### config.mk
export PLATFORM = ihp-sg13g2
export DESIGN_NAME = dmem_arbiter_flat
export DESIGN_NICKNAME = d
export VERILOG_FILES = /design/src/rtl/dmem_arb_pkg.sv /design/src/rtl/dmem_arb_if.sv /design/src/rtl/dmem_rr_pick.sv /design/src/rtl/dmem_arbiter.sv /design/src/flat_wrapper.sv
export SDC_FILE = /design/constraint.sdc
export NUM_CORES = 1
export LEC_CHECK = 0
export BUFFER_PORTS_ARGS = -buffer_cell sg13g2_buf_2
export CORE_ASPECT_RATIO = 0.75
export CORE_MARGIN = 18
export CORE_UTILIZATION = 27
export DETAILED_ROUTE_END_ITERATION = 8
export GPL_ROUTABILITY_DRIVEN = 0
export PLACE_DENSITY = 0.63
export SLEW_MARGIN = 10
export SYNTH_ARGS = -nofsm -noshare
export SYNTH_HDL_FRONTEND = slang
export SYNTH_SLANG_ARGS = --single-unit
### constraint.sdc
create_clock -name clock -period 1.75 [get_ports clock]
set_input_delay 0.175 -clock clock [delete_from_list [all_inputs] [get_ports clock]]
set_output_delay 0.175 -clock clock [all_outputs]
set_load 0.05 [all_outputs]
### src/rtl/dmem_arb_pkg.sv
// Shared types and default widths for the i281 data-memory arbiter.
// Consumed by dmem_arb_if, dmem_rr_pick and dmem_arbiter.
package dmem_arb_pkg;

    localparam int DMEM_ADDR_W = 4;
    localparam int DMEM_DATA_W = 8;
    localparam int STAT_W      = 8;

    typedef enum logic [1:0] {
        IDLE   = 2'd0,
        SETUP  = 2'd1,
        ACCESS = 2'd2
    } state_e;

    // Encoding doubles as the bit index into the eligible/mask vectors.
    typedef enum logic {
        GNT_CPU = 1'b0,
        GNT_LD  = 1'b1
    } gnt_e;

endpackage

### src/rtl/dmem_arb_if.sv
// Bus bundle between the two requesters, the data memory and dmem_arbiter.
// slave = arbiter side, master = requester/memory side.
interface dmem_arb_if
    import dmem_arb_pkg::*;
#(
    parameter int ADDR_W = DMEM_ADDR_W,
    parameter int DATA_W = DMEM_DATA_W
);

    logic              run;
    logic              cpu_req;
    logic              cpu_we;
    logic [ADDR_W-1:0] cpu_addr;
    logic [DATA_W-1:0] cpu_wdata;
    logic              cpu_ack;
    logic              dmem_capture;

    logic              ld_req;
    logic              ld_we;
    logic [ADDR_W-1:0] ld_addr;
    logic [DATA_W-1:0] ld_wdata;
    logic              ld_ack;
    logic [DATA_W-1:0] ld_rdata;

    logic [ADDR_W-1:0] mem_addr;
    logic [DATA_W-1:0] mem_wdata;
    logic              mem_we;
    logic [DATA_W-1:0] mem_rdata;

    modport slave (
        input  run, cpu_req, cpu_we, cpu_addr, cpu_wdata,
        input  ld_req, ld_we, ld_addr, ld_wdata,
        input  mem_rdata,
        output cpu_ack, dmem_capture, ld_ack, ld_rdata,
        output mem_addr, mem_wdata, mem_we
    );

    modport master (
        output run, cpu_req, cpu_we, cpu_addr, cpu_wdata,
        output ld_req, ld_we, ld_addr, ld_wdata,
        output mem_rdata,
        input  cpu_ack, dmem_capture, ld_ack, ld_rdata,
        input  mem_addr, mem_wdata, mem_we
    );

endinterface

### src/rtl/dmem_rr_pick.sv
// Combinational two-way round-robin picker: on a tie the requester that
// was not granted last wins; masked requesters are never picked.
module dmem_rr_pick
    import dmem_arb_pkg::*;
(
    input  logic [1:0] elig_i,
    input  gnt_e       last_i,
    input  logic [1:0] mask_i,
    output gnt_e       gnt_o,
    output logic       vld_o
);

    logic [1:0] cand;

    always_comb begin
        cand  = elig_i & ~mask_i;
        vld_o = |cand;
        gnt_o = GNT_CPU;
        if (cand == 2'b11) begin
            gnt_o = (last_i == GNT_CPU) ? GNT_LD : GNT_CPU;
        end else if (cand[GNT_LD]) begin
            gnt_o = GNT_LD;
        end
    end

endmodule

### src/rtl/dmem_arbiter.sv
// SETUP/ACCESS sequencer and CPU/loader round-robin arbiter for the i281
// 16x8 data memory. Define DMEM_ARB_STATS_EN to add saturating ack counters.
module dmem_arbiter
    import dmem_arb_pkg::*;
#(
    parameter int ADDR_W = DMEM_ADDR_W,
    parameter int DATA_W = DMEM_DATA_W
) (
    input  logic              clock,
    input  logic              reset_n,
    dmem_arb_if.slave         bus
`ifdef DMEM_ARB_STATS_EN
    ,
    output logic [STAT_W-1:0] cpu_count,
    output logic [STAT_W-1:0] ld_count
`endif
);

    state_e            state_q, state_d;
    gnt_e              gnt_q, gnt_d;
    gnt_e              last_q, last_d;
    logic              we_q, we_d;
    logic [ADDR_W-1:0] addr_q, addr_d;
    logic [DATA_W-1:0] wdata_q, wdata_d;
    logic [DATA_W-1:0] ld_rdata_q, ld_rdata_d;

    logic [1:0]        elig;
    logic [1:0]        mask;
    gnt_e              pick_gnt;
    logic              pick_vld;
    logic              in_access;

    assign in_access = (state_q == ACCESS);
    assign elig      = {bus.ld_req, bus.cpu_req & bus.run};
    // At the ACCESS exit the current grantee is masked so the other side gets a turn.
    assign mask      = in_access ? {gnt_q == GNT_LD, gnt_q == GNT_CPU} : 2'b00;

    dmem_rr_pick u_pick (
        .elig_i (elig),
        .last_i (last_q),
        .mask_i (mask),
        .gnt_o  (pick_gnt),
        .vld_o  (pick_vld)
    );

    always_comb begin
        state_d    = state_q;
        gnt_d      = gnt_q;
        last_d     = last_q;
        we_d       = we_q;
        addr_d     = addr_q;
        wdata_d    = wdata_q;
        ld_rdata_d = ld_rdata_q;

        if (in_access && (gnt_q == GNT_LD) && !we_q) begin
            ld_rdata_d = bus.mem_rdata;
        end

        unique case (state_q)
            IDLE, ACCESS: begin
                if (pick_vld) begin
                    state_d = SETUP;
                    gnt_d   = pick_gnt;
                    last_d  = pick_gnt;
                    if (pick_gnt == GNT_LD) begin
                        we_d    = bus.ld_we;
                        addr_d  = bus.ld_addr;
                        wdata_d = bus.ld_wdata;
                    end else begin
                        we_d    = bus.cpu_we;
                        addr_d  = bus.cpu_addr;
                        wdata_d = bus.cpu_wdata;
                    end
                end else begin
                    state_d = IDLE;
                end
            end
            SETUP:   state_d = ACCESS;
            default: state_d = IDLE;
        endcase
    end

    always_ff @(posedge clock or negedge reset_n) begin
        if (!reset_n) begin
            state_q    <= IDLE;
            gnt_q      <= GNT_CPU;
            last_q     <= GNT_LD;
            we_q       <= 1'b0;
            addr_q     <= '0;
            wdata_q    <= '0;
            ld_rdata_q <= '0;
        end else begin
            state_q    <= state_d;
            gnt_q      <= gnt_d;
            last_q     <= last_d;
            we_q       <= we_d;
            addr_q     <= addr_d;
            wdata_q    <= wdata_d;
            ld_rdata_q <= ld_rdata_d;
        end
    end

    // Strobes decode straight from the state register so reset kills them at once.
    assign bus.mem_we       = in_access && we_q;
    assign bus.cpu_ack      = in_access && (gnt_q == GNT_CPU);
    assign bus.ld_ack       = in_access && (gnt_q == GNT_LD);
    assign bus.dmem_capture = in_access && (gnt_q == GNT_CPU) && !we_q;
    assign bus.mem_addr     = addr_q;
    assign bus.mem_wdata    = wdata_q;
    assign bus.ld_rdata     = ld_rdata_q;

`ifdef DMEM_ARB_STATS_EN
    logic [STAT_W-1:0] cpu_cnt_q, cpu_cnt_d;
    logic [STAT_W-1:0] ld_cnt_q, ld_cnt_d;

    function automatic logic [STAT_W-1:0] sat_inc(input logic [STAT_W-1:0] v);
        return (&v) ? v : v + 1'b1;
    endfunction

    always_comb begin
        cpu_cnt_d = cpu_cnt_q;
        ld_cnt_d  = ld_cnt_q;
        if (bus.cpu_ack) cpu_cnt_d = sat_inc(cpu_cnt_q);
        if (bus.ld_ack)  ld_cnt_d  = sat_inc(ld_cnt_q);
    end

    always_ff @(posedge clock or negedge reset_n) begin
        if (!reset_n) begin
            cpu_cnt_q <= '0;
            ld_cnt_q  <= '0;
        end else begin
            cpu_cnt_q <= cpu_cnt_d;
            ld_cnt_q  <= ld_cnt_d;
        end
    end

    assign cpu_count = cpu_cnt_q;
    assign ld_count  = ld_cnt_q;
`endif

endmodule

### src/flat_wrapper.sv
// flat-port wrapper written by rule: the top's interface ports become plain ports
module dmem_arbiter_flat import dmem_arb_pkg::*;
#(
    parameter int ADDR_W = DMEM_ADDR_W,
    parameter int DATA_W = DMEM_DATA_W
)
  (clock, reset_n, bus_run, bus_cpu_req, bus_cpu_we, bus_cpu_addr, bus_cpu_wdata, bus_ld_req, bus_ld_we, bus_ld_addr, bus_ld_wdata, bus_mem_rdata, bus_cpu_ack, bus_dmem_capture, bus_ld_ack, bus_ld_rdata, bus_mem_addr, bus_mem_wdata, bus_mem_we);
  dmem_arb_if #(.ADDR_W(ADDR_W), .DATA_W(DATA_W)) bus_i ();
  input  logic clock;
  input  logic reset_n;
  input wire logic [$bits(bus_i.run)-1:0] bus_run;
  input wire logic [$bits(bus_i.cpu_req)-1:0] bus_cpu_req;
  input wire logic [$bits(bus_i.cpu_we)-1:0] bus_cpu_we;
  input wire logic [$bits(bus_i.cpu_addr)-1:0] bus_cpu_addr;
  input wire logic [$bits(bus_i.cpu_wdata)-1:0] bus_cpu_wdata;
  input wire logic [$bits(bus_i.ld_req)-1:0] bus_ld_req;
  input wire logic [$bits(bus_i.ld_we)-1:0] bus_ld_we;
  input wire logic [$bits(bus_i.ld_addr)-1:0] bus_ld_addr;
  input wire logic [$bits(bus_i.ld_wdata)-1:0] bus_ld_wdata;
  input wire logic [$bits(bus_i.mem_rdata)-1:0] bus_mem_rdata;
  output wire logic [$bits(bus_i.cpu_ack)-1:0] bus_cpu_ack;
  output wire logic [$bits(bus_i.dmem_capture)-1:0] bus_dmem_capture;
  output wire logic [$bits(bus_i.ld_ack)-1:0] bus_ld_ack;
  output wire logic [$bits(bus_i.ld_rdata)-1:0] bus_ld_rdata;
  output wire logic [$bits(bus_i.mem_addr)-1:0] bus_mem_addr;
  output wire logic [$bits(bus_i.mem_wdata)-1:0] bus_mem_wdata;
  output wire logic [$bits(bus_i.mem_we)-1:0] bus_mem_we;
  assign bus_i.run = bus_run;
  assign bus_i.cpu_req = bus_cpu_req;
  assign bus_i.cpu_we = bus_cpu_we;
  assign bus_i.cpu_addr = bus_cpu_addr;
  assign bus_i.cpu_wdata = bus_cpu_wdata;
  assign bus_i.ld_req = bus_ld_req;
  assign bus_i.ld_we = bus_ld_we;
  assign bus_i.ld_addr = bus_ld_addr;
  assign bus_i.ld_wdata = bus_ld_wdata;
  assign bus_i.mem_rdata = bus_mem_rdata;
  assign bus_cpu_ack = bus_i.cpu_ack;
  assign bus_dmem_capture = bus_i.dmem_capture;
  assign bus_ld_ack = bus_i.ld_ack;
  assign bus_ld_rdata = bus_i.ld_rdata;
  assign bus_mem_addr = bus_i.mem_addr;
  assign bus_mem_wdata = bus_i.mem_wdata;
  assign bus_mem_we = bus_i.mem_we;
  dmem_arbiter #(.ADDR_W(ADDR_W), .DATA_W(DATA_W)) u_core (.clock(clock), .reset_n(reset_n), .bus(bus_i));
endmodule
; Yosys cells after proc, flatten, opt, wreduce, memory -nomap -nowiden
; Cells that the tools add are included.
; W data, S select, Z words.
[word_totals]
reg_bits = 25
output_inout_bits = 24
[classes]
muxes = 9
eq_ne = 3
n_reduce_logical = 10
n_bitwise = 4
[op_table]
columns = operator, n
row1 = $mux W8, 1
row2 = $logic_and A1 B1 Y1, 5
row3 = $mux W1, 5
row4 = $eq A2 B2 Y1 const B, 2
row5 = $mux W4, 1
row6 = $pmux W2 S2, 1
row7 = $reduce_or A2 Y1, 2
row8 = $and A2 B2 Y2, 1
row9 = $eq A2 B1 Y1 const B, 1
row10 = $logic_not A2 Y1, 1
row11 = $mux W2, 1
row12 = $not A2 Y2, 1
row13 = $reduce_and A2 Y1, 1
row14 = $and A1 B1 Y1, 1
row15 = $logic_not A1 Y1, 1
row16 = $not A1 Y1, 1

; Logic depth before layout (Yosys ltp)
; Gate-level depths: netlist of the first run.
[logic_depth]
ltp_word = 7
mapped_depth = 6
mapped_depth_nobuf = 5

; Modules after synthesis
; A second synthesis of the first run with hierarchy kept.
[unflattened]
hier_cells = 110
hier_area_um2 = 2039.4
[by_module_without_submodules]
columns = module, cells_each, n_inst, seq_area_each_um2, area_per_inst_um2
row1 = dmem_arbiter, 106, 1, 1224.7, 1999.5
row2 = dmem_rr_pick, 4, 1, 0.0, 39.9

; Least setup slack after synthesis of the first run
; OpenSTA, ideal clock, no wires.
[synth_path]
path_kind = register -> output
start = register u_core.state_q[1]
end = output bus_dmem_capture
setup_slack_ns = 0.715
arrival_time_ns = 0.860
stages_incl_launch_ff = 3
required_time_ns = 1.575
n_path_buf = 0
cell_sequence = dfrbpq_1 -> nand2_1 -> nor3_1
[synth_between]
elab_chain_cells = 3
[synth_rtl]
columns = element, line
row1 = from (decl), dmem_arbiter.sv:19  ; state_e state_q, state_d;
row2 = from (signal assigned), dmem_arbiter.sv:93  ; state_q <= state_d;
row3 = $eq A2 B2 Y1, dmem_arbiter.sv:33  ; assign in_access = (state_q == ACCESS);
row4 = $logic_and A1 B1 Y1 (2 in a row), dmem_arbiter.sv:107  ; assign bus.dmem_capture = in_access && (gnt_q == GNT_CPU) && !we_q;
row5 = to (decl), flat_wrapper.sv:22  ; output wire logic [$bits(bus_i.dmem_capture)-1:0] bus_dmem_capture;
; No other way between the ends.

; Worst setup path after layout of the first run
[layout_path]
start = register u_core.state_q[1]
end = register u_core.wdata_q[6] (netlist: u_core.bus.mem_wdata[6])
[layout_between]
elab_chain_cells = 7
elab_cells_between_ends = 12
classes_between = 2 x eq/ne / 4 x mux / 2 x bitwise / 4 x reduce/logical
[layout_rtl]
columns = element, line
row1 = $eq A2 B2 Y1, "dmem_arbiter.sv:33, dmem_arbiter.sv:59"
row2 = $mux W2, dmem_arbiter.sv:36  ; assign mask = in_access ? {gnt_q == GNT_LD, gnt_q == GNT_CPU} : 2'b00;
row3 = $not A2 Y2, dmem_rr_pick.sv:16  ; cand = elig_i & ~mask_i;
row4 = $and A2 B2 Y2, dmem_rr_pick.sv:16
row5 = $eq A2 B2 Y1 / $mux W1 (equally long branches), "dmem_rr_pick.sv:19, dmem_rr_pick.sv:21"
row6 = $mux W1, dmem_rr_pick.sv:19  ; if (cand == 2'b11) begin
row7 = $mux W8, dmem_arbiter.sv:65  ; if (pick_gnt == GNT_LD) begin
row8 = to (signal assigned), dmem_arbiter.sv:98  ; wdata_q <= wdata_d;
row9 = to (decl), dmem_arbiter.sv:24  ; logic [DATA_W-1:0] wdata_q, wdata_d;
; Several ways; a longest one is shown, not always the timed one.
; A chain may end at the register's enable or synchronous reset.

==> impl_results.md, run 1 <==
- Status: finished clean
- Worst slack, placed: between 0.4 and 0.5 ns
- Detailed-route vias per instance: 5.374
- Placed insts: 163
- Delay of the slowest critical-path stage: ~0.41 ns
- TritonCTS clock tree: done
- Worst-path clk slew: 0.05 ns
- Number of CTS-inserted buffers: 5
- Post-Syn Area: 1950 um^2
- Share of cells above drive strength 1: 40.35%
- Post-detail-place hpwl: slightly below 4000 um
- Buf/Inv on CP: 1
- GRT Total Usage: 4.365%
- Via count: 919
- Crit-path slowest cell: a221oi_1
- CTS resizes: 0
- Setup violators final: 0
- Tapcell count: 0
- Fin. max-slew vios: 0
- Power per cell area: around 920 nW/um^2
- CTS root buf: buf_4
- First-pass GRT wire length: 6854 um
- VDD IR max: between 6 and 7 mV
- DR WL/cell: 27.18 um
- Layout area overhead: 33.86%
- Setup TNS: 0 ns
- Minimum clock period: around 1.2 ns
- Largest net degree at the start of global routing: 9
- Synth Warn #: 1
- Slew margin rel.: 80.84%
- Synth top area cells: dfrbpq_1, mux2_1, a22oi_1
- Clock sinks: 25
- Syn_nets: 138
- Starting Density: approximately 28%
- DRC Markers: 0
- Worst-skew pair later-pin latency: around 0.19 ns
- Worst min path class: in2reg
- LEAKAGE: about 290 nW
- Worst path depth: 5
- Die footprint: 14,700 um^2
- Worst EP required: between 1.5 and 2 ns
- Initial antenna violation count: 0
- Iter 0 DRT Violations: 24
- Hold-fix buffers at CTS: 0
- Row cnt: 19
- Core area: around 7000 um^2
- Crit path max-delay family: compound AO/OA/AOI/OAI gates
- F_max: 801.9 MHz
- Global route overflow: 0
- Fin util: between 30 and 40%
- Worst path cell trace: nor2_1, a221oi_1, buf_1, a22oi_1, o21ai_1
- Endpoint class of the critical path: flop
- Reg2Reg Depth: 5
- Post-synthesis cell type count: 19
- H-tree depth: 2
- Setup CP Type: reg2reg
- RSZ-0062 raised after global routing: false
- Final period util: between 70% and 80%
- First-pass detailed-route iteration total: 4
- Post-DP Area: between 2000 and 3000 um^2
- Hold slack: around 0.17 ns
- Worst hold path depth: 2
- Vias in the first global route: 1,052
- Seq/Total Area, Yosys: around 63%
- DIE WIDTH: 134.1 um
- Cell area after layout: 2611 um^2
- Synth top area share: between 60% and 70%
- Syn Area/Cell: 19.70 um^2
- Pwr Total: ~2.4 mW
- Register bit total from synthesis: 25
- Post-route ant nets: 0
- Max-cap violations: 0
- CP max FO: 8
- Post-CTS Setup Repair Bufs: 0
- Die span in y: 109.6 um
- I/O pins: 63
- IO buf count: 62
- Final non-filler cell total: 171
- CTS Buffer Depth: 2
- Final wirelength: between 4000 and 5000 um
- Worst EP arrival: between 1 and 1.5 ns
- Nature of the critical path startpoint: flop
- Diodes inserted: 0
- Cell taking the most area after synthesis: dfrbpq_1
- Syn Inst Count: 99
- Max-fanout violation count: 0
- Final #Nets: 209
- Clock skew: around 0.0043 ns
- Final hold viol count: 0
- Least-Margin Pin Slew: a little under 0.5 ns
- Setup ws final: 0.5030 ns
[flip-flops by register name, summed over array words and instances, names as in the netlist]
signal	flops
u_core.bus.ld_rdata	8
u_core.bus.mem_wdata	8
u_core.bus.mem_addr	4
u_core.state_q	2
u_core.gnt_q	1
u_core.last_q	1
u_core.we_q	1
[final timing paths]
path                                    startpoint                 endpoint  slack (ns)
min                               bus_mem_rdata[0]   u_core.bus.ld_rdata[0]        0.17
min in group asynchronous                  reset_n  u_core.bus.mem_wdata[2]        0.22
max in group asynchronous                  reset_n   u_core.bus.ld_rdata[1]        1.07
min reg2reg                u_core.bus.mem_wdata[1]  u_core.bus.mem_wdata[1]        0.30
max                              u_core.state_q[1]  u_core.bus.mem_wdata[6]        0.50
max reg2reg                      u_core.state_q[1]  u_core.bus.mem_wdata[6]        0.50
[cell usage after synthesis, drive strengths merged]
cell	n
mux2	8
nor2	5
nand3b	1
o21ai	14
nor3	2
a21o	2
buf	4
dfrbpq	25
a221oi	1
nand2b	2
a21oi	1
and2	1
inv	16
nand2	2
and4	1
a22oi	13
or2	1
[cells in the final DEF (no fill, tap or decap)]
| cell | instances |
|---|---|
| a21o_1 | 2 |
| a21oi_1 | 1 |
| a221oi_1 | 1 |
| a22oi_1 | 13 |
| and2_2 | 1 |
| and4_1 | 1 |
| buf_1 | 6 |
| buf_2 | 62 |
| buf_4 | 5 |
| dfrbpq_1 | 25 |
| inv_1 | 19 |
| mux2_1 | 8 |
| nand2_1 | 2 |
| nand2b_1 | 2 |
| nand3b_1 | 1 |
| nor2_1 | 5 |
| nor3_1 | 1 |
| nor3_2 | 1 |
| o21ai_1 | 14 |
| or2_1 | 1 |
[power by group]
group	total, mW	internal (mW)	switching, mW
Sequential	1.24	1.14	0.0998
Clock	0.234	0.111	0.123
Combinational	0.920	0.296	0.624
Total	2.40	1.55	0.847
[area by class of cell]
class | count | area, um^2
Sequential cell | 25 | 1225
Timing Repair Buffer | 68 | 606.0
Clock inverter | 3 | 16.33
Multi-Input combinational cell | 54 | 604.2
Clock buffer | 5 | 72.58
Fill cell | 460 | 4387
Inverter | 16 | 87.09
[layer usage]
layer,wire length [um],GRT usage (%),vias up
Metal5,0,0,-
Metal1,-,-,504
Metal4,42,0,0
Metal3,2487,8.244,6
Metal2,2118,9.269,409
[cells by family after synthesis]
logic type / synth area share [%]
AO/OA/AOI/OAI: 16.26
flip-flops: 62.81
buffers and inverters: 6.234
AND/OR/NAND/NOR: 7.258
multiplexers: 7.444
Note: power is estimated with default switching activity, not from simulation.
==> run 2: changes to the inputs <==
--- a/config.mk
+++ b/config.mk
@@ -11,7 +11,7 @@
 export CORE_UTILIZATION = 27
 export DETAILED_ROUTE_END_ITERATION = 8
 export GPL_ROUTABILITY_DRIVEN = 0
-export PLACE_DENSITY = 0.63
+export PLACE_DENSITY = 0.65
 export SLEW_MARGIN = 10
 export SYNTH_ARGS = -nofsm -noshare
 export SYNTH_HDL_FRONTEND = slang
==> constraint.sdc (replaced) <==
create_clock -name clock -period 1.12 [get_ports clock]
set_input_delay 0.112 -clock clock [delete_from_list [all_inputs] [get_ports clock]]
set_output_delay 0.112 -clock clock [all_outputs]
set_load 0.05 [all_outputs]
==> run 2 against run 1 <==
- sequential share of layout area is 0.93 points lower
- combinational power rose by 60%
- register-to-register slack worse by 0.40 ns
- via count down 2.1%
- setup slack got worse by 0.40 ns
- power increased by 57%
- cell count increased by 2.3%
- worst hold slack lost 0.065 ns
- non-clock buffer count rose by 4
- clock power increased by 57%
- critical path depth decreased by 2
- routed wire length is 1.8% higher
- largest cell class unchanged
==> impl_results.md, run 2 (synthesis gave the netlist of run 1 again) <==
- Detailed-route vias per instance: 5.143 (-4.3%)
- Final hold viol count: 0 (unchanged)
- First-pass GRT wire length: 6912 um (+0.85%)
- Reg2Reg Depth: 5 (unchanged)
- Final period util: approximately nine tenths
- Post-route ant nets: 0 (unchanged)
- Cell area after layout: 2664 um^2 (+2.0%)
- Endpoint class of the critical path: output pin
- TritonCTS clock tree: done
- Fin util: 38.06% (+0.75 points)
- Delay of the slowest critical-path stage: 0.24 ns (-0.17 ns)
- Number of CTS-inserted buffers: 5 (unchanged)
- Max-fanout violation count: 0 (unchanged)
- Worst-skew pair later-pin latency: 0.19 ns (about the same)
- Pwr Total: 3.771 mW (+57%)
- Setup TNS: 0 ns (unchanged)
- Row cnt: 19 (unchanged)
- Hold slack: 0.1053 ns (-0.06468 ns)
- IO buf count: 62 (unchanged)
- Die span in y: 109.6 um (unchanged)
- Worst EP arrival: 0.90 ns (-0.41 ns)
- DRC Markers: 0 (unchanged)
- Buf/Inv on CP: 1 (unchanged)
- Setup violators final: 0 (unchanged)
- Post-detail-place hpwl: 3878 um (-0.58%)
- Most common cell after layout, fill and taps aside: buf_2
- Final non-filler cell total: 175 (+2.3%)
- Crit path max-delay family: simple AND/OR/NAND/NOR gates
- Share of cells above drive strength 1: 42.29% (+1.9 points)
- Clock share of power: 9.7% (about the same)
- Setup ws final: 0.1057 ns (-0.3973 ns)
- LEAKAGE: 284.8 nW (-0.34%)
- Crit Reg-Reg Startpoint: u_core.gnt_q
- Worst slack, placed: 0.07906 ns (-0.3915 ns)
- Least-Margin Pin Slew: 0.2149 ns (-0.2656 ns)
- Worst hold path depth: 2 (unchanged)
- Core area: 6998 um^2 (unchanged)
- Die footprint: 14,700 um^2 (unchanged)
- DR WL/cell: 27.05 um (-0.50%)
- Max-cap violations: 0 (unchanged)
- Comb power frac: 39.0% (+0.6 points)
- Reg-to-reg slack, setup: 0.11 ns (-0.40 ns)
- CP max FO: 7 (-1)
- Hold Path End: u_core.bus.ld_rdata[7]
- Final wirelength: 4733 um (+1.8%)
- Worst-path clk slew: 0.05 ns (about the same)
- VDD IR max: 7.927 mV (+21%)
- Layout area overhead: 36.56%
- Clock skew: 0.003346 ns (-0.0009927 ns)
- Setup CP Type: reg2out
- Power per cell area: 1416 nW/um^2 (+54%)
- Fill cell count: 455 (-1.1%)
- Minimum clock period: about 1.0 ns
- Most frequent cells in the layout: buf_2, dfrbpq_1, inv_1
- Clock sinks: 25 (unchanged)
- Nature of the critical path startpoint: flop
- Iter 0 DRT Violations: 45 (+88%)
- Hold-fix buffers at CTS: 0 (unchanged)
- Fin. max-slew vios: 0 (unchanged)
- CTS root buf: buf_4
- Cell-internal power: 2.442 mW (+58%)
- Hold path startpoint: bus_mem_rdata[7]
- Worst EP required: 1.01 ns (-0.80 ns)
- I/O pins: 63 (unchanged)
- F_max: roughly 990 MHz
- Diodes inserted: 0 (unchanged)
- Worst min path class: in2reg
- Initial antenna violation count: 0 (unchanged)
- DIE WIDTH: 134.1 um (unchanged)
- GRT Total Usage: 4.420% (+0.055 points)
- Global route overflow: 0 (unchanged)
- Switch Pwr: 1.329 mW (+57%)
- Tapcell count: 0 (unchanged)
- Flop pwr share: 51.3% (-0.5 points)
- Largest net degree at the start of global routing: 9 (unchanged)
- Vias in the first global route: 1,015 (-3.5%)
- Post-DP Area: 2571 um^2 (+1.9%)
- Final #Nets: 213 (+1.9%)
- Starting Density: 27.87% (unchanged)
- Placed insts: 167 (+2.5%)
- Crit Reg-Reg Endpoint: u_core.bus.mem_wdata[1]
- H-tree depth: 2 (unchanged)
- Via count: 900 (-2.1%)
- Crit-path slowest cell: dfrbpq_1
- First-pass detailed-route iteration total: 4 (unchanged)
- Slew margin rel.: 91.43% (+11 points)
- Net Sw Frac: 35.23% (-0.11 points)
- Status: finished clean
- RSZ-0062 raised after global routing: false
- CTS Buffer Depth: 2 (unchanged)
- Worst path cell trace: nand2_1, nor3_1, buf_2
run 2: area by class of cell:
| cell class | count | area (um^2) | share of cell area (%) |
|---|---|---|---|
| Clock buffer | 5 | 72.58 | 2.725 |
| Inverter | 16 | 88.91 | 3.338 |
| Multi-Input combinational cell | 54 | 604.2 | 22.68 |
| Clock inverter | 3 | 16.33 | 0.6131 |
| Sequential cell | 25 | 1225 | 45.98 |
| Timing Repair Buffer | 72 | 656.8 | 24.66 |
run 2: how the worst max path moves through the flow:
stage                     cells past startpoint              start                 endpoint  slack (ns)
after floorplan                               2  u_core.state_q[1]         bus_dmem_capture        0.15
after global placement                        6       u_core.gnt_q   u_core.bus.mem_addr[2]         0.1
after detailed placement                      6       u_core.gnt_q  u_core.bus.mem_wdata[5]        0.08
after CTS                                     6       u_core.gnt_q  u_core.bus.mem_wdata[1]        0.09
after global routing                          6       u_core.gnt_q  u_core.bus.mem_wdata[2]        0.04
final                                         3  u_core.state_q[1]         bus_dmem_capture        0.11
run 2: metal layers:
metal   global-route usage [%]  wire [um]
Metal2                   10.12       2451
Metal3                   7.779       2281
Metal4                       0          0
Metal5                       0          0
run 2: worst reg2reg max path: stages, from the launching register on:
cell	delay [ns]
dfrbpq_1	0.24
nand2b_1	0.11
and4_1	0.28
buf_8	0.14
a22oi_1	0.07
o21ai_1	0.05
run 2: timing repair:
action | 4_1_cts | 5_1_grt
setup buffers | 0 | 0
setup endpoints to repair | 0 | 1
resized for setup | 0 | 2
run 2: power by group through the flow:
stage          clock (mW)  sequential [mW]  combinational, mW
4_1_cts             0.378             1.94               1.49
3_3_place_gp            0             1.94               1.48
6_report            0.367             1.93               1.47
5_1_grt             0.412             1.98               1.57
3_5_place_dp            0             1.95               1.49
2_1_floorplan           0             2.49              0.452
